<file path="src/rtl/prime_pkg.sv">
// Shared types and constants for the trial-division primality controller.
// Pure declarations: no logic, no latency, no flow control.
// Imported by prime_ctrl and by anything that wraps it with the register bank.
package prime_pkg;

    localparam int WIDTH = 16;
    localparam logic [WIDTH-1:0] FIRST_DIV = 16'd2;

    typedef enum logic [1:0] {
        SETUP = 2'd0,
        CHECK = 2'd1,
        SUB   = 2'd2,
        DONE  = 2'd3
    } state_t;

endpackage

</file>
<file path="src/rtl/prime_ctrl.sv">
// Trial-division primality controller driving an external rem/div/res register bank.
// Latency: data-dependent; one bank update per clock, outputs combinational from state.
// No backpressure: strobes are single-cycle and the bank always captures them.
module prime_ctrl
    import prime_pkg::*;
(
    input  logic             clk,
    input  logic             rst,
    input  logic [WIDTH-1:0] n,
    input  logic [WIDTH-1:0] rem,
    input  logic [WIDTH-1:0] div,
    input  logic             res,
    output logic             remld,
    output logic [WIDTH-1:0] remi,
    output logic             divld,
    output logic [WIDTH-1:0] divi,
    output logic             resld,
    output logic             resi,
    output logic             busy,
    output logic             done
);

    state_t state;
    state_t state_nxt;

    // The result bit is owned by the bank; the controller only ever clears it.
    logic unused_res;
    assign unused_res = res;

    always_ff @(posedge clk) begin
        if (rst) begin
            state <= SETUP;
        end else begin
            state <= state_nxt;
        end
    end

    always_comb begin
        state_nxt = state;
        remld     = 1'b0;
        remi      = '0;
        divld     = 1'b0;
        divi      = '0;
        resld     = 1'b0;
        resi      = 1'b0;
        busy      = 1'b1;
        done      = 1'b0;

        case (state)
            SETUP: begin
                remld = 1'b1;
                remi  = n;
                divld = 1'b1;
                divi  = FIRST_DIV;
                if (n < FIRST_DIV) begin
                    resld     = 1'b1;
                    resi      = 1'b0;
                    state_nxt = DONE;
                end else begin
                    state_nxt = CHECK;
                end
            end

            CHECK: begin
                // Every divisor below n has been tried: res keeps its reset value of 1.
                if (div >= n) begin
                    state_nxt = DONE;
                end else begin
                    state_nxt = SUB;
                end
            end

            SUB: begin
                if (rem >= div) begin
                    remld = 1'b1;
                    remi  = rem - div;
                end else if (rem == '0) begin
                    resld     = 1'b1;
                    resi      = 1'b0;
                    state_nxt = DONE;
                end else begin
                    // div < n here, so the increment cannot wrap.
                    divld     = 1'b1;
                    divi      = div + 1'b1;
                    remld     = 1'b1;
                    remi      = n;
                    state_nxt = CHECK;
                end
            end

            DONE: begin
                busy = 1'b0;
                done = 1'b1;
            end

            default: begin
                state_nxt = SETUP;
            end
        endcase

        // The bank is also in reset, so nothing may be loaded on that edge.
        if (rst) begin
            remld = 1'b0;
            divld = 1'b0;
            resld = 1'b0;
        end
    end

endmodule

</file>
<file path="config.mk">
export PLATFORM = ihp-sg13g2
export DESIGN_NAME = prime_ctrl
export DESIGN_NICKNAME = d
export VERILOG_FILES = /design/src/rtl/prime_pkg.sv /design/src/rtl/prime_ctrl.sv
export SDC_FILE = /design/constraint.sdc
export NUM_CORES = 1
export LEC_CHECK = 0
export BUFFER_PORTS_ARGS = -buffer_cell sg13g2_buf_2
export CELL_PAD_IN_SITES_DETAIL_PLACEMENT = 1
export CELL_PAD_IN_SITES_GLOBAL_PLACEMENT = 1
export CORE_MARGIN = 20
export CORE_UTILIZATION = 35
export DETAILED_ROUTE_END_ITERATION = 8
export PLACE_DENSITY_LB_ADDON = 0.1
export SYNTH_ARGS = -nofsm -noshare
export SYNTH_HDL_FRONTEND = slang
export SYNTH_SLANG_ARGS = --single-unit
</file>
<file path="constraint.sdc">
create_clock -name clk -period 8.25 [get_ports clk]
set_input_delay 2.0625 -clock clk [delete_from_list [all_inputs] [get_ports clk]]
set_output_delay 2.0625 -clock clk [all_outputs]
set_load 0.1 [all_outputs]
</file>
<file path="ihp-sg13g2_excerpts/config.mk">
# From ihp-sg13g2/config.mk (excerpt)
# The design's config.mk overrides what is set with ?=.
export DONT_USE_CELLS += \
sg13g2_lgcp_1 \
sg13g2_sighold \
sg13g2_slgcp_1 \
sg13g2_dfrbp_2
export MIN_ROUTING_LAYER    ?= Metal2
export MAX_ROUTING_LAYER    ?= Metal5
</file>
<file path="ihp-sg13g2_excerpts/tech.lef">
# From ihp-sg13g2/lef/sg13g2_tech.lef (excerpt)
LAYER Metal2
  TYPE ROUTING ;
  DIRECTION VERTICAL ;
  PITCH 0.48 ;
  WIDTH 0.20 ;
END Metal2
LAYER Metal3
  TYPE ROUTING ;
  DIRECTION HORIZONTAL ;
  PITCH 0.42 ;
  WIDTH 0.20 ;
END Metal3
LAYER Metal4
  TYPE ROUTING ;
  DIRECTION VERTICAL ;
  PITCH 0.48 ;
  WIDTH 0.20 ;
END Metal4
LAYER Metal5
  TYPE ROUTING ;
  DIRECTION HORIZONTAL ;
  PITCH 0.42 ;
  WIDTH 0.20 ;
END Metal5
# From ihp-sg13g2/lef/sg13g2_stdcell.lef (excerpt)
SITE CoreSite
  CLASS CORE ;
  SIZE 0.48 BY 3.78 ;
END CoreSite
</file>
<file path="ihp-sg13g2_excerpts/setRC.tcl">
# From ihp-sg13g2/setRC.tcl (excerpt)
# kohm/um and pF/um, for estimates until the routed wires are extracted.
set_layer_rc -layer Metal2 -resistance 2.53519E-03 -capacitance 1.69121E-04
set_layer_rc -layer Metal3 -resistance 1.54329E-03 -capacitance 1.82832E-04
set_layer_rc -layer Metal4 -resistance 6.31424E-04 -capacitance 1.66454E-04
set_layer_rc -layer Metal5 -resistance 6.84051E-04 -capacitance 8.57431E-05
set_wire_rc -signal -resistance 2.07259E-03 -capacitance 1.73072E-04
set_wire_rc -clock -resistance 2.48603E-03 -capacitance 1.44812E-04
</file>
<file path="ihp-sg13g2_excerpts/cells.lib">
/* An excerpt, not the whole library; the values are those that the flow read. It holds, for a
   selection of cell families, the type with the most total area after synthesis of run 1. It also
   covers part of the worst setup path after layout of run 1. Some of that path's arcs have their
   delay table, with only the index points near the path's slews and loads. Other cells, attributes
   and tables are omitted. */
/* ihp-sg13g2/lib/sg13g2_stdcell_typ_1p20V_25C.lib */
library (sg13g2_stdcell_typ_1p20V_25C) {
  delay_model : table_lookup;
  capacitive_load_unit (1,pf);
  leakage_power_unit : "1pW";
  time_unit : "1ns";
  voltage_unit : "1V";
  nom_temperature : 25;
  nom_voltage : 1.2;
  operating_conditions (sg13g2_stdcell_typ_1p20V_25C) {
    process : 1;
    temperature : 25;
    voltage : 1.2;
  }
  lu_table_template (TIMING_DELAY_7x7ds1) {
    variable_1 : input_net_transition;
    variable_2 : total_output_net_capacitance;
  }
  cell (sg13g2_a21oi_1) {
    area : 9.072;
    cell_leakage_power : 114.477;
    pin (Y) {
      direction : "output";
      function : "!((A1*A2)+B1)";
    }
    pin (A1) {
      direction : "input";
      capacitance : 0.00301392;
    }
    pin (A2) {
      direction : "input";
      capacitance : 0.00304949;
    }
    pin (B1) {
      direction : "input";
      capacitance : 0.00287829;
    }
  }
  cell (sg13g2_a21oi_2) {
    area : 14.5152;
    pin (Y) {
      direction : "output";
      function : "!((A1*A2)+B1)";
      timing () {
        related_pin : "A1";
        timing_sense : negative_unate;
        timing_type : combinational;
        cell_rise (TIMING_DELAY_7x7ds1) {
          index_1 ("0.0186, 0.0966, 0.174, 0.3294");
          index_2 ("0.001, 0.0468, 0.078");
          values ( \
            "0.0426892, 0.17852, 0.269002", \
            "0.0672979, 0.210893, 0.301835", \
            "0.0802396, 0.238021, 0.330107", \
            "0.0951889, 0.285704, 0.384" \
          );
        }
      }
    }
    pin (A1) {
      direction : "input";
      capacitance : 0.00581304;
    }
    pin (A2) {
      direction : "input";
      capacitance : 0.00608028;
    }
    pin (B1) {
      direction : "input";
      capacitance : 0.00564011;
    }
  }
  cell (sg13g2_buf_2) {
    area : 9.072;
    pin (X) {
      direction : "output";
      function : "A";
      timing () {
        related_pin : "A";
        timing_sense : positive_unate;
        timing_type : combinational;
        cell_fall (TIMING_DELAY_7x7ds1) {
          index_1 ("0.0186, 0.0966");
          index_2 ("0.078, 0.1296, 0.216");
          values ( \
            "0.157706, 0.215185, 0.311077", \
            "0.195372, 0.252816, 0.348678" \
          );
        }
      }
    }
    pin (A) {
      direction : "input";
      capacitance : 0.00261926;
    }
  }
  cell (sg13g2_nand2_1) {
    area : 7.2576;
    pin (Y) {
      direction : "output";
      function : "!(A*B)";
      timing () {
        related_pin : "A";
        timing_sense : negative_unate;
        timing_type : combinational;
        cell_rise (TIMING_DELAY_7x7ds1) {
          index_1 ("0.0186, 0.0966");
          index_2 ("0.039, 0.0648");
          values ( \
            "0.130096, 0.20142", \
            "0.174291, 0.246105" \
          );
        }
      }
    }
    pin (A) {
      direction : "input";
      capacitance : 0.00288593;
    }
    pin (B) {
      direction : "input";
      capacitance : 0.00297812;
    }
  }
  cell (sg13g2_nand2b_1) {
    area : 9.072;
    cell_leakage_power : 128.618;
    pin (Y) {
      direction : "output";
      function : "!(!A_N*B)";
    }
    pin (A_N) {
      direction : "input";
      capacitance : 0.00224218;
    }
    pin (B) {
      direction : "input";
      capacitance : 0.00302537;
    }
  }
  cell (sg13g2_nor2_1) {
    area : 7.2576;
    cell_leakage_power : 82.9235;
    pin (Y) {
      direction : "output";
      function : "!(A+B)";
    }
    pin (A) {
      direction : "input";
      capacitance : 0.00304068;
    }
    pin (B) {
      direction : "input";
      capacitance : 0.00291906;
    }
  }
  cell (sg13g2_nor4_1) {
    area : 10.8864;
    pin (Y) {
      direction : "output";
      function : "!(A+B+C+D)";
      timing () {
        related_pin : "C";
        timing_sense : negative_unate;
        timing_type : combinational;
        cell_rise (TIMING_DELAY_7x7ds1) {
          index_1 ("0.0186, 0.0966");
          index_2 ("0.001, 0.0234");
          values ( \
            "0.0976314, 0.364548", \
            "0.121566, 0.390387" \
          );
        }
      }
    }
    pin (A) {
      direction : "input";
      capacitance : 0.00298675;
    }
    pin (B) {
      direction : "input";
      capacitance : 0.003003;
    }
    pin (C) {
      direction : "input";
      capacitance : 0.00297233;
    }
    pin (D) {
      direction : "input";
      capacitance : 0.00283259;
    }
  }
  cell (sg13g2_o21ai_1) {
    area : 9.072;
    cell_leakage_power : 126.64;
    pin (Y) {
      direction : "output";
      function : "!((A1+A2)*B1)";
      timing () {
        related_pin : "A1";
        timing_sense : negative_unate;
        timing_type : combinational;
        cell_fall (TIMING_DELAY_7x7ds1) {
          index_1 ("0.0186, 0.0966");
          index_2 ("0.001, 0.0234, 0.039");
          values ( \
            "0.0463427, 0.141384, 0.206096", \
            "0.0732122, 0.176555, 0.241735" \
          );
        }
      }
    }
    pin (A1) {
      direction : "input";
      capacitance : 0.00337155;
    }
    pin (A2) {
      direction : "input";
      capacitance : 0.0033406;
    }
    pin (B1) {
      direction : "input";
      capacitance : 0.00320963;
    }
  }
  cell (sg13g2_xnor2_1) {
    area : 14.5152;
    cell_leakage_power : 194.767;
    pin (Y) {
      direction : "output";
      function : "!(A^B)";
    }
    pin (A) {
      direction : "input";
      capacitance : 0.00562179;
    }
    pin (B) {
      direction : "input";
      capacitance : 0.00508831;
    }
  }
}
</file>
### Yosys cells after proc, flatten, opt, wreduce, memory -nomap -nowiden

Index checks and enable logic that the tools add are counted.
Widths: inputs -> output; s select.

* add/subtract/negate cells: 2
* $lt $le $gt $ge: 3
* eq/ne operators: 4
* mux-type cells: 25
* reduce and logical (&&, ||, !) cells: 4

Operator list (number)
* $mux 16: 4
* $pmux 16 s2: 2
* $ge 16x16->1: 2
* $add 16x1->16 const B: 1
* $logic_not 16->1: 1
* $lt 16x2->1 const B: 1
* $sub 16x16->16: 1
* $mux 1: 12
* $mux 2: 3
* $pmux 1 s2: 3
* $pmux 2 s3: 1
* $eq 2x2->1 const B: 2
* $reduce_bool 3->1: 1
* $eq 2x1->1 const B: 1
* $logic_not 2->1: 1
* $ne 2x2->1 const B: 1
* $reduce_and 2->1: 1

* register bits after elaboration: 2
* output and inout bits: 38
* word-level logic and storage cells: 39

### Logic depth before layout (Yosys ltp)

Gate-level depths: netlist of run 1.

* depth after elaboration: 5
* depth in mapped cells: 12

### Worst setup path before layout of run 1

Ideal clock, no wire load.

* path type: input -> output
* start: input port div[6]
* end: output port remi[10]
* arrival: 3.971 ns
* data required time: 6.188 ns
* path slack: 2.216 ns
* cell stages on the path: 11
* path buffers: 3
* cells stage by stage: buf_4 > xor2_1 > nor4_1 > o21ai_1 > a21oi_2 > o21ai_1 > a21oi_1 > o21ai_1 > buf_1 > buf_1 > o21ai_1

* longest elaborated chain between the ends: 3

Ends and longest elaborated chain
* from (decl): line prime_ctrl.sv:11 `input logic [WIDTH-1:0] div,`
* $sub 16x16->16 / $ge 16x16->1 (equally long branches): line prime_ctrl.sv:76, prime_ctrl.sv:74
* $mux 16 (*): line prime_ctrl.sv:74 `if (rem >= div) begin`
* $pmux 16 s2 (*): line prime_ctrl.sv:49 `case (state)`
* to (decl): line prime_ctrl.sv:14 `output logic [WIDTH-1:0] remi,`

Mark *: on every way between the ends. The rest lies on a longest branch, timed or not.

### Worst setup path after layout of run 1

* start: input port div[4]
* end: output port divi[13]

* longest elaborated chain between the ends: 4

Ends and longest elaborated chain
* $add 16x1->16: line prime_ctrl.sv:84 `divi = div + 1'b1;`
* $mux 16: line prime_ctrl.sv:77 `end else if (rem == '0) begin`
* $mux 16 (*): line prime_ctrl.sv:74
* $pmux 16 s2 (*): line prime_ctrl.sv:49
* to (decl): line prime_ctrl.sv:16 `output logic [WIDTH-1:0] divi,`

Marks and branches as above.

### Use of the excerpt's cells after synthesis of run 1

Cells by type
* xnor2_1: number 28, total area 406.4 µm²
* o21ai_1: number 36, total area 326.6 µm²
* nor2_1: number 38, total area 275.8 µm²
* nand2b_1: number 23, total area 208.7 µm²
* nand2_1: number 24, total area 174.2 µm²
* a21oi_1: number 19, total area 172.4 µm²
* nor4_1: number 9, total area 98.0 µm²
* buf_2: number 4, total area 36.3 µm²
* a21oi_2: number 2, total area 29.0 µm²
* types not in the excerpt (27): number 112, total area 1226.4 µm²
* total: number 295, total area 2953.7 µm²

### Worst setup path after layout of run 1, arc by arc

Loads are pin plus wire capacitance. Wire resistance can move a delay away from a plain table lookup.

* path type: input -> output
* arrival at the input port: 2.0625 ns

Arcs
* buf_2: timing arc A -> X, transitions rise -> rise, wire delay to the input 0.0000 ns, input slew 0.0001 ns, fanout 2, load capacitance 0.0066 pF, arc delay 0.0557 ns
* buf_1: timing arc A -> X, transitions rise -> rise, wire delay to the input 0.0000 ns, input slew 0.0243 ns, fanout 8, load capacitance 0.0480 pF, arc delay 0.1859 ns
* xor2_1: timing arc A -> X, transitions rise -> fall, wire delay to the input 0.0008 ns, input slew 0.2003 ns, fanout 2, load capacitance 0.0103 pF, arc delay 0.1468 ns
* nor4_1: timing arc C -> Y, transitions fall -> rise, wire delay to the input 0.0000 ns, input slew 0.0953 ns, fanout 2, load capacitance 0.0100 pF, arc delay 0.2296 ns
* o21ai_1: timing arc B1 -> Y, transitions rise -> fall, wire delay to the input 0.0001 ns, input slew 0.2304 ns, fanout 3, load capacitance 0.0166 pF, arc delay 0.1720 ns
* a21oi_2: timing arc A1 -> Y, transitions fall -> rise, wire delay to the input 0.0002 ns, input slew 0.1450 ns, fanout 3, load capacitance 0.0129 pF, arc delay 0.1149 ns
* o21ai_1: timing arc A1 -> Y, transitions rise -> fall, wire delay to the input 0.0001 ns, input slew 0.0796 ns, fanout 2, load capacitance 0.0084 pF, arc delay 0.1008 ns
* a221oi_1: timing arc B2 -> Y, transitions fall -> rise, wire delay to the input 0.0001 ns, input slew 0.0745 ns, fanout 3, load capacitance 0.0118 pF, arc delay 0.2245 ns
* nor2_1: timing arc A -> Y, transitions rise -> fall, wire delay to the input 0.0001 ns, input slew 0.2078 ns, fanout 2, load capacitance 0.0110 pF, arc delay 0.1150 ns
* nand2_1: timing arc A -> Y, transitions fall -> rise, wire delay to the input 0.0001 ns, input slew 0.0777 ns, fanout 8, load capacitance 0.0486 pF, arc delay 0.1900 ns
* buf_1: timing arc A -> X, transitions rise -> rise, wire delay to the input 0.0005 ns, input slew 0.2062 ns, fanout 8, load capacitance 0.0527 pF, arc delay 0.2584 ns
* nor2_1: timing arc A -> Y, transitions rise -> fall, wire delay to the input 0.0004 ns, input slew 0.2194 ns, fanout 1, load capacitance 0.0042 pF, arc delay 0.0869 ns
* buf_2: timing arc A -> X, transitions fall -> fall, wire delay to the input 0.0000 ns, input slew 0.0579 ns, fanout 1, load capacitance 0.1046 pF, arc delay 0.2050 ns

* arrival: 4.1525 ns
* data required time: 6.1875 ns
* path slack: 2.0350 ns

==> impl_metrics.csv, run 1 <==
group,metric,value,unit
worst_setup_path,path_class,"input pin to primary output",
timing,setup_total_negative_slack,0,ps
floorplan,initial_utilization,37.06,%
synth,synth_cell_types,36,
layout,largest_register_ffs,2,
worst_setup_path,worst_ep_required_time,6190,ps
clock_tree,cts-resized-gates,0,
floorplan,rows,23,
timing,worstMarginPinSlew,282.1,ps
route,firstDrtPassIters,4,
timing,finalCriticalPeriod,6215,ps
floorplan,fp.dieArea,0.01739,mm^2
placement,placed_area,0.003689,mm^2
worst_setup_path,crit_fanout,8,
floorplan,core_area,0.007971,mm^2
synth,post-synth-top-area-cell,"xnor2_1",
floorplan,floorplan.die.height,131.9,um
route,routedWlPerCell,25.79,um
layout,post_route_cells_drive_above_1_share,25.59,%
layout,final_util,46.82,%
placement,finalWeightedCongestion,0.5554,
clock_tree,postCtsHoldBufs,0,
placement,hpwlAfterDp,8.670,mm
power,p_per_area,45.46,mW/mm^2
route,drcViolationCount,0,
route,detail_route.wirelength,9.877,mm
worst_setup_path,reg2regPathDepth,5,
global_route,track_usage,7.512,%
timing,timing_hold_violations_final,0,
global_route,wire_length_of_the_first_global_routing_pass,15.10,mm
clock_tree,cts_tree,"built",
synth,synth.cell_area,0.002954,mm^2
worst_setup_path,worst_setup_path_end_kind,"primary output",
layout,n_fill_cell,680,
layout,nets,436,
timing,setup_viol_count_final,0,
worst_setup_path,critPathArrivalTime,4150,ps
layout,most_frequent_standard_cell_in_the_layout_excluding_fill_and_tap_cells,"buf_2",
run,max-cap-violations,0,
synth,post_synth_inst_count,295,
layout,antenna_cells_inserted,0,
worst_hold_path,hp-class,"flop to flop",
clock_tree,cts_num_sinks,2,
placement,dpl_worst_slack,2024,ps
global_route,gr-total-overflow,0,
timing,worst_slew_margin_rel,88.75,%
layout,area_growth_from_synthesis_to_final_layout,26.35,%
floorplan,dieWidth,131.9,um
global_route,initial_antenna_violation_count,0,
layout,mostFrequentLayoutCells,"86 x buf_2, 38 x nor2_1, 36 x o21ai_1, 28 x xnor2_1, 24 x nand2_1",
route,post_drt_via_cell_ratio,5.723,
clock_tree,cts_max_level,1,
clock_tree,cts_post_setup_buffers_inserted,0,
clock_tree,clk_transition_reported_paths,20,ps
synth,yosysSeqAreaShare,3.317,%
timing,period_share,75.33,%
worst_hold_path,worstHoldPathCells,3,
route,count_of_vias_placed_by_the_detailed_router,2192,
layout,reg_top3,"state: 2 flops",
timing,final.hold.worst_slack,529.1,ps
route,antenna_violating_nets_post_route,0,
layout,final_area,0.003732,mm^2
clock_tree,maximum_buffer_depth_of_the_clock_tree,2,
timing,setup_clock_skew_after_layout,0.5041,ps
synth,ys_ff_latch,2,
floorplan,top_level_ports,89,
power,static-leakage-power,239.3,nW
global_route,grt_start_max_net_pins,9,
timing,fmax,0.1609,GHz
synth,post-synth-top-area-fraction,13.76,%
timing,final-max-slew-violation-count,0,
status,outcome,"completed",
clock_tree,cts_inserted_buffers,3,
synth,yosysWarnings,1,
placement,io_buffers,86,
worst_setup_path,startpoint_type,"input pin",
synth,netlist_top_cells_area,"xnor2_1 14%, o21ai_1 11%, nor2_1 9.3%",
timing,unrepaired_setup_endpoints_after_global_routing,"no",
clock_tree,cts_root_buf,"buf_4",
clock_tree,worstSkewPairLatency,150,ps
synth,synth.avg_cell_area,10.01,um^2
floorplan,tap_cells,0,
timing,fanout_violations,0,
power,vdd_ir_drop_max,0.0005281,V
route,drt_first_iter_violations,70,
global_route,via_count_of_the_first_global_routing_pass,2373,
timing,layout_setup_ws,2035,ps
layout,largest-register,"state",
-- critical path, cell delays in order --
cell,delay (ps)
buf_2,60
buf_1,190
xor2_1,150
nor4_1,230
o21ai_1,170
a21oi_2,110
o21ai_1,100
a221oi_1,220
nor2_1,120
nand2_1,190
buf_1,260
nor2_1,90
buf_2,210
-- where the power goes --
group | internal, mW | switching (mW) | total [mW]
Sequential | 0.0145 | 0.00131 | 0.0158
Combinational | 0.0385 | 0.0980 | 0.137
Clock | 0.0131 | 0.00395 | 0.0173
-- Yosys cell counts (all sizes together) --
cell type  instances
xor2              11
dfrbpq             2
nor2b             10
and3               4
nor4              10
and4               1
tielo              1
nand3b             4
nand2b            24
nand2             24
nand3             21
nor3               5
buf               10
a221oi             4
tiehi              1
a21o               4
or2                7
a21oi             21
inv               17
nor2              39
xnor2             28
o21ai             36
nand4              4
a22oi              3
and2               4
-- logic make-up (layout without fill, tap and decap cells) --
family / count (synthesis) / after routing / synth area share (%)
simple gates: 157 / 157 / 47.48
compound gates: 68 / 68 / 22.66
xor+xnor: 39 / 39 / 19.17
other cells: 2 / 3 / 0.4914
flops: 2 / 2 / 3.317
buf+inv: 27 / 114 / 6.880
-- worst paths after layout --
kind                                         endpoint  slack [ps]                   from
worst max register to register  state[0]$_SDFFE_PP0P_        7190  state[1]$_SDFFE_PP0P_
worst min-delay path            state[1]$_SDFFE_PP0P_         530  state[1]$_SDFFE_PP0P_
worst min register to register  state[1]$_SDFFE_PP0P_         530  state[1]$_SDFFE_PP0P_
worst max-delay path                         divi[13]        2030                 div[4]
-- cell type report --
cell class | instances | area (um^2) | share of cell area [%]
tie cells | 3 | 21.77 | 0.5834
multi-input cells | 264 | 2638 | 70.69
inverters | 17 | 92.53 | 2.479
repair buffers | 94 | 838.3 | 22.46
flip-flops and latches | 2 | 97.98 | 2.625
clock buffers | 3 | 43.55 | 1.167
-- per-stage QoR --
step / instances / total power [mW]
5_1_grt: 383 / 0.1796
4_1_cts: 383 / 0.1703
3_5_place_dp: 380 / 0.1527
6_report: 383 / 0.1697
3_3_place_gp: 380 / 0.1508
2_1_floorplan: 296 / 0.1174
-- per-layer routing --
layer | wire length (um) | global-route usage (%) | vias up
Metal1 | - | - | 1179
Metal2 | 5530 | 19.47 | 1000
Metal3 | 4291 | 11.57 | 13
Metal4 | 54 | 0 | 0
Metal5 | 0 | 0 | -
(Power assumes the default switching activity.)
==> inputs of run 2 (changes only) <==
==> constraint.sdc (replaced) <==
create_clock -name clk -period 6 [get_ports clk]
set_input_delay 1.5 -clock clk [delete_from_list [all_inputs] [get_ports clk]]
set_output_delay 1.5 -clock clk [all_outputs]
set_load 0.1 [all_outputs]
==> run 2 against run 1 <==
Final area did not move. Power rose by 37%. Combinational power rose by 36%. Die area did not move. Via count fell by 2.1%. Hold slack improved by 2.8 ps. Utilization did not move. Clock skew barely moved. Critical path depth did not move. Sequential share of layout area did not move. Routed wire length fell by 1.3%. Highest routed layer unchanged.
==> impl_metrics.csv, run 2 (synthesis gave the netlist of run 1 again) <==
group,metric,value,unit
route,routed.top_layer,"Metal4",
route,drcViolationCount,0,
timing,worstMarginPinSlew,286.6,ps
layout,antenna_cells_inserted,0,
global_route,grt_start_max_net_pins,9,
timing,timing_hold_violations_final,0,
timing,setup_viol_count_final,0,
global_route,track_usage,7.343,%
timing,worst_slew_margin_rel,88.57,%
route,count_of_vias_placed_by_the_detailed_router,2146,
layout,most_frequent_standard_cell_in_the_layout_excluding_fill_and_tap_cells,"buf_2",
status,outcome,"completed",
timing,final-max-slew-violation-count,0,
route,detail_route.wirelength,9.753,mm
timing,finalCriticalPeriod,5102,ps
route,metal3WireLength,4.251,mm
route,detail_route.wirelength.metal2,5.456,mm
clock_tree,cts_inserted_buffers,3,
global_route,wire_length_of_the_first_global_routing_pass,14.72,mm
timing,fmax,0.1960,GHz
power,vdd_ir_drop_max,0.0009988,V
clock_tree,maximum_buffer_depth_of_the_clock_tree,2,
worst_setup_path,critPathLaunch,"div[4]",
route,post_drt_via_cell_ratio,5.603,
worst_setup_path,worst_ep_required_time,4500,ps
clock_tree,clk_transition_reported_paths,20,ps
layout,final_util,46.82,%
floorplan,floorplan.die.height,131.9,um
route,drt_first_iter_violations,63,
timing,unrepaired_setup_endpoints_after_global_routing,"no",
clock_tree,worstSkewPairLatency,150,ps
power,p_per_area,62.40,mW/mm^2
timing,period_share,85.03,%
floorplan,top_level_ports,89,
route,wl_metal4,45,um
clock_tree,cts_root_buf,"buf_4",
layout,nets,436,
clock_tree,cts_num_sinks,2,
worst_hold_path,hp-class,"flop to flop",
floorplan,dieWidth,131.9,um
layout,reg_top3,"state: 2 flops",
layout,largest_register_ffs,2,
worst_setup_path,critical_path.slowest_cell,"buf_1",
run,max-cap-violations,0,
route,antenna_violating_nets_post_route,0,
clock_tree,cts_max_level,1,
worst_setup_path,crit_buf_inv,4,
placement,finalWeightedCongestion,0.5554,
timing,setup_clock_skew_after_layout,0.06693,ps
route,routedWlPerCell,25.46,um
global_route,gr-total-overflow,0,
clock_tree,cts_post_setup_buffers_inserted,0,
clock_tree,cts_tree,"built",
clock_tree,cts-resized-gates,0,
worst_setup_path,crit_fanout,8,
timing,fanout_violations,0,
layout,largest-register,"state",
floorplan,tap_cells,0,
global_route,initial_antenna_violation_count,0,
worst_setup_path,r2r-start,"state[1]$_SDFFE_PP0P_",
worst_setup_path,path_class,"input pin to primary output",
global_route,via_count_of_the_first_global_routing_pass,2314,
timing,setup_total_negative_slack,0,ps
worst_hold_path,holdCritStartpoint,"state[1]$_SDFFE_PP0P_",
floorplan,fp.dieArea,0.01739,mm^2
route,firstDrtPassIters,4,
clock_tree,postCtsHoldBufs,0,
layout,post_route_cells_drive_above_1_share,25.59,%
worst_setup_path,critPathArrivalTime,3600,ps
worst_setup_path,worst_path_largest_cell_delay,250,ps
placement,hpwlAfterDp,8.634,mm
floorplan,initial_utilization,37.06,%
worst_setup_path,worst_path_dominant_cell_family,"buffers and inverters",
layout,area_growth_from_synthesis_to_final_layout,26.35,%
timing,final.hold.worst_slack,531.9,ps
floorplan,rows,23,
worst_setup_path,crit_path_cell_trace,"buf_2 -> buf_1 -> xor2_1 -> nor4_1 -> o21ai_1 -> a21oi_2 -> o21ai_1 -> a221oi_1 -> nor2_1 -> nand2_1 -> buf_1 -> nor2_1 -> buf_2",
power,static-leakage-power,239.7,nW
floorplan,core_area,0.007971,mm^2
worst_setup_path,worst_setup_path_end_kind,"primary output",
worst_setup_path,startpoint_type,"input pin",
placement,io_buffers,86,
layout,mostFrequentLayoutCells,"86 x buf_2, 38 x nor2_1, 36 x o21ai_1, 28 x xnor2_1, 24 x nand2_1",
-- run 2: cell counts in the layout (fill, tap and decap cells not counted) --
Identical to the previous run, type by type.
-- run 2: layout make-up --
class / count / area (um^2)
clock buffer: 3 / 43.55
inverter: 17 / 92.53
timing repair buffer: 94 / 838.3
fill: 681 / 4238
multi-input combinational: 264 / 2638
tie: 3 / 21.77
sequential: 2 / 97.98
-- run 2: routing by layer --
metal	global-route usage, %	vias up
Metal1	-	1177
Metal2	18.79	952
Metal4	0	0
Metal5	0	-
Metal3	11.49	17
-- run 2: path summary, 6_finish.rpt --
path                                              end  slack, ps  depth (start not counted)
worst max-delay path                         divi[13]        900                         13
worst min-delay path            state[1]$_SDFFE_PP0P_        530                          3
worst max register to register  state[0]$_SDFFE_PP0P_       4980                          5
worst min register to register  state[1]$_SDFFE_PP0P_        530                          3
-- run 2: worst min-delay path, cell delays in order (launching register included) --
cell and delay [ps]:
dfrbpq_1 260, nor4_1 100, nand4_1 60, a21oi_1 70
-- run 2: power by group --
part / internal, mW / total [mW] / switching [mW]
sequential: 0.0199 / 0.0218 / 0.00193
clock: 0.0181 / 0.0236 / 0.00535
combinational: 0.0530 / 0.187 / 0.134
-- run 2: metrics by stage --
step,total power [mW],area (um^2),setup slack [ps],std cells
after floorplan,0.1614,2961,1091,296
after detailed placement,0.2099,3689,899.7,380
after global placement,0.2072,3689,964.2,380
after CTS,0.2341,3732,897.9,383
after global routing,0.2461,3732,707.9,383
final,0.2329,3732,897.9,383
==> inputs of run 3 (changes only) <==
--- a/config.mk
+++ b/config.mk
@@ -6,11 +6,12 @@
 export NUM_CORES = 1
 export LEC_CHECK = 0
 export BUFFER_PORTS_ARGS = -buffer_cell sg13g2_buf_2
-export CELL_PAD_IN_SITES_DETAIL_PLACEMENT = 1
+export CELL_PAD_IN_SITES_DETAIL_PLACEMENT = 0
 export CELL_PAD_IN_SITES_GLOBAL_PLACEMENT = 1
 export CORE_MARGIN = 20
 export CORE_UTILIZATION = 35
 export DETAILED_ROUTE_END_ITERATION = 8
+export GPL_TIMING_DRIVEN = 0
 export PLACE_DENSITY_LB_ADDON = 0.1
 export SYNTH_ARGS = -nofsm -noshare
 export SYNTH_HDL_FRONTEND = slang
==> run 3 against run 2 <==
Cell count is 1.0% higher. Critical path depth is 2 higher. Non-clock buffer count is 4 higher. Routed wire length is 6.5% lower. Combinational power hardly changed. Utilization is 0.75 points higher. Clock skew is 0.52 ps higher. Worst setup slack worse by 100 ps. Clock-buffer cell count stayed put. Via count is 0.37% higher. Hold slack worse by 32 ps. Maximum frequency is 2.0% lower. Highest routed layer unchanged.
==> impl_metrics.csv, run 3 (synthesis gave the netlist of run 1 again) <==
group,metric,value,unit
timing,fmax,0.1921,GHz
timing,finalCriticalPeriod,5207,ps
layout,mostFrequentLayoutCells,"86 x buf_2, 38 x nor2_1, 36 x o21ai_1, 28 x xnor2_1, 24 x nand2_1",
power,power.internal,92.81,uW
worst_setup_path,reg2regPathDepth,5,
worst_setup_path,worst_path_largest_cell_delay,290,ps
run,max-cap-violations,0,
clock_tree,clk_transition_reported_paths,20,ps
layout,area_growth_from_synthesis_to_final_layout,28.38,%
timing,setup_total_negative_slack,0,ps
worst_hold_path,worstHoldPathCells,3,
timing,fanout_violations,0,
global_route,wire_length_of_the_first_global_routing_pass,14.16,mm
timing,layout_setup_ws,793.1,ps
route,routedWlPerCell,23.57,um
power,vdd_ir_drop_max,0.0007948,V
timing,worstMarginPinSlew,301.9,ps
layout,n_fill_cell,564,
floorplan,tap_cells,0,
worst_setup_path,worst_setup_path_end_kind,"primary output",
route,count_of_vias_placed_by_the_detailed_router,2154,
power,p_sw,139.4,uW
worst_setup_path,startpoint_type,"input pin",
clock_tree,cts_inserted_buffers,3,
layout,most_frequent_standard_cell_in_the_layout_excluding_fill_and_tap_cells,"buf_2",
clock_tree,cts_tree,"built",
worst_setup_path,crit_buf_inv,5,
global_route,gr-total-overflow,0,
timing,period_share,86.78,%
clock_tree,cts_num_sinks,2,
clock_tree,cts_post_setup_buffers_inserted,0,
worst_setup_path,critical_path.slowest_cell,"o21ai_1",
layout,nets,440,
clock_tree,cts_max_level,1,
timing,timing_hold_violations_final,0,
worst_setup_path,crit_fanout,8,
worst_setup_path,cpMostUsedCell,"o21ai_1",
route,firstDrtPassIters,4,
global_route,track_usage,7.064,%
floorplan,core_area,0.007971,mm^2
timing,final-max-slew-violation-count,0,
power,gate_power_share,80.7,%
worst_setup_path,critPathArrivalTime,3710,ps
power,static-leakage-power,270.4,nW
power,netSwitchingFraction,59.97,%
power,p_per_area,61.31,mW/mm^2
timing,setup_clock_skew_after_layout,0.5852,ps
placement,hpwlAfterDp,8.090,mm
layout,reg_top3,"state: 2 flops",
global_route,via_count_of_the_first_global_routing_pass,2301,
global_route,grt_start_max_net_pins,9,
floorplan,fp.dieArea,0.01739,mm^2
clock_tree,maximum_buffer_depth_of_the_clock_tree,2,
layout,final_util,47.58,%
layout,antenna_cells_inserted,0,
status,outcome,"completed",
timing,unrepaired_setup_endpoints_after_global_routing,"no",
power,power_frac_clock,10.0,%
route,drt_first_iter_violations,72,
route,drcViolationCount,0,
worst_setup_path,worst_path_dominant_cell_family,"compound AO/OA/AOI/OAI gates",
floorplan,rows,23,
placement,finalWeightedCongestion,0.5488,
placement,dpl_worst_slack,808.7,ps
layout,largest_register_ffs,2,
worst_setup_path,path_class,"input pin to primary output",
route,post_drt_via_cell_ratio,5.566,
floorplan,initial_utilization,37.06,%
clock_tree,postCtsHoldBufs,0,
route,antenna_violating_nets_post_route,0,
floorplan,floorplan.die.height,131.9,um
layout,post_route_cells_drive_above_1_share,26.10,%
worst_setup_path,r2r_slack,5040,ps
timing,worst_slew_margin_rel,87.96,%
floorplan,dieWidth,131.9,um
clock_tree,cts-resized-gates,0,
worst_setup_path,critical_path_cell_count,15,
worst_hold_path,hp-class,"flop to flop",
floorplan,top_level_ports,89,
route,detail_route.wirelength,9.123,mm
power,p_seq_share,9.3,%
global_route,initial_antenna_violation_count,0,
placement,io_buffers,82,
worst_setup_path,worst_ep_required_time,4500,ps
clock_tree,worstSkewPairLatency,150,ps
clock_tree,cts_root_buf,"buf_4",
worst_setup_path,crit_path_cell_trace,"buf_8 -> buf_1 -> nand2b_1 -> nand2_1 -> a221oi_1 -> or2_2 -> a21oi_2 -> o21ai_1 -> a221oi_1 -> o21ai_1 -> buf_2 -> buf_1 -> nand3_1 -> o21ai_1 -> buf_2",
timing,setup_viol_count_final,0,
layout,largest-register,"state",
## run 3: worst min-delay path, cell delays in order, from the launching register on
cell and delay [ps]:
dfrbpq_1 250, nor4_1 90, nand4_1 60, a21oi_1 70
## run 3: area by class of cell
class,instances,area (um^2),area share (%)
flip-flops and latches,2,97.98,2.584
repair buffers,88,787.5,20.77
clock buffers,3,43.55,1.148
multi-input cells,264,2638,69.57
inverters,17,92.53,2.440
tie cells,3,21.77,0.5742
plain buffers,10,110.7,2.919
## run 3: per-stage QoR
stage | total power, mW | cell area [um^2] | hold WS [ps] | instances
3_3_place_gp | 0.2082 | 3705 | 505.0 | 378
3_5_place_dp | 0.2103 | 3749 | 505.1 | 384
5_1_grt | 0.2476 | 3792 | 546.1 | 387
2_1_floorplan | 0.1614 | 2961 | 397.5 | 296
4_1_cts | 0.2341 | 3792 | 514.9 | 387
6_report | 0.2325 | 3792 | 500.0 | 387
## run 3: power groups by stage
| stage | Sequential, mW | Clock [mW] | Combinational, mW |
|---|---|---|---|
| global route | 0.0218 | 0.0249 | 0.201 |
| finish | 0.0216 | 0.0232 | 0.188 |
| floorplan | 0.0210 | 0 | 0.140 |
| global placement | 0.0217 | 0 | 0.186 |
| CTS | 0.0217 | 0.0234 | 0.189 |
| detailed placement | 0.0218 | 0 | 0.189 |
## run 3: path summary, 6_finish.rpt
path,end,from
max reg2reg,state[0]$_SDFFE_PP0P_,state[1]$_SDFFE_PP0P_
min reg2reg,state[1]$_SDFFE_PP0P_,state[1]$_SDFFE_PP0P_
max,remi[14],div[4]
min,state[1]$_SDFFE_PP0P_,state[1]$_SDFFE_PP0P_
## run 3: routing by layer
metal / wire length [um] / global-route usage, % / up-vias
Metal5: 0 / 0 / -
Metal4: 24 / 0 / 0
Metal3: 4159 / 11.69 / 6
Metal2: 4939 / 17.22 / 960
Metal1: - / - / 1188
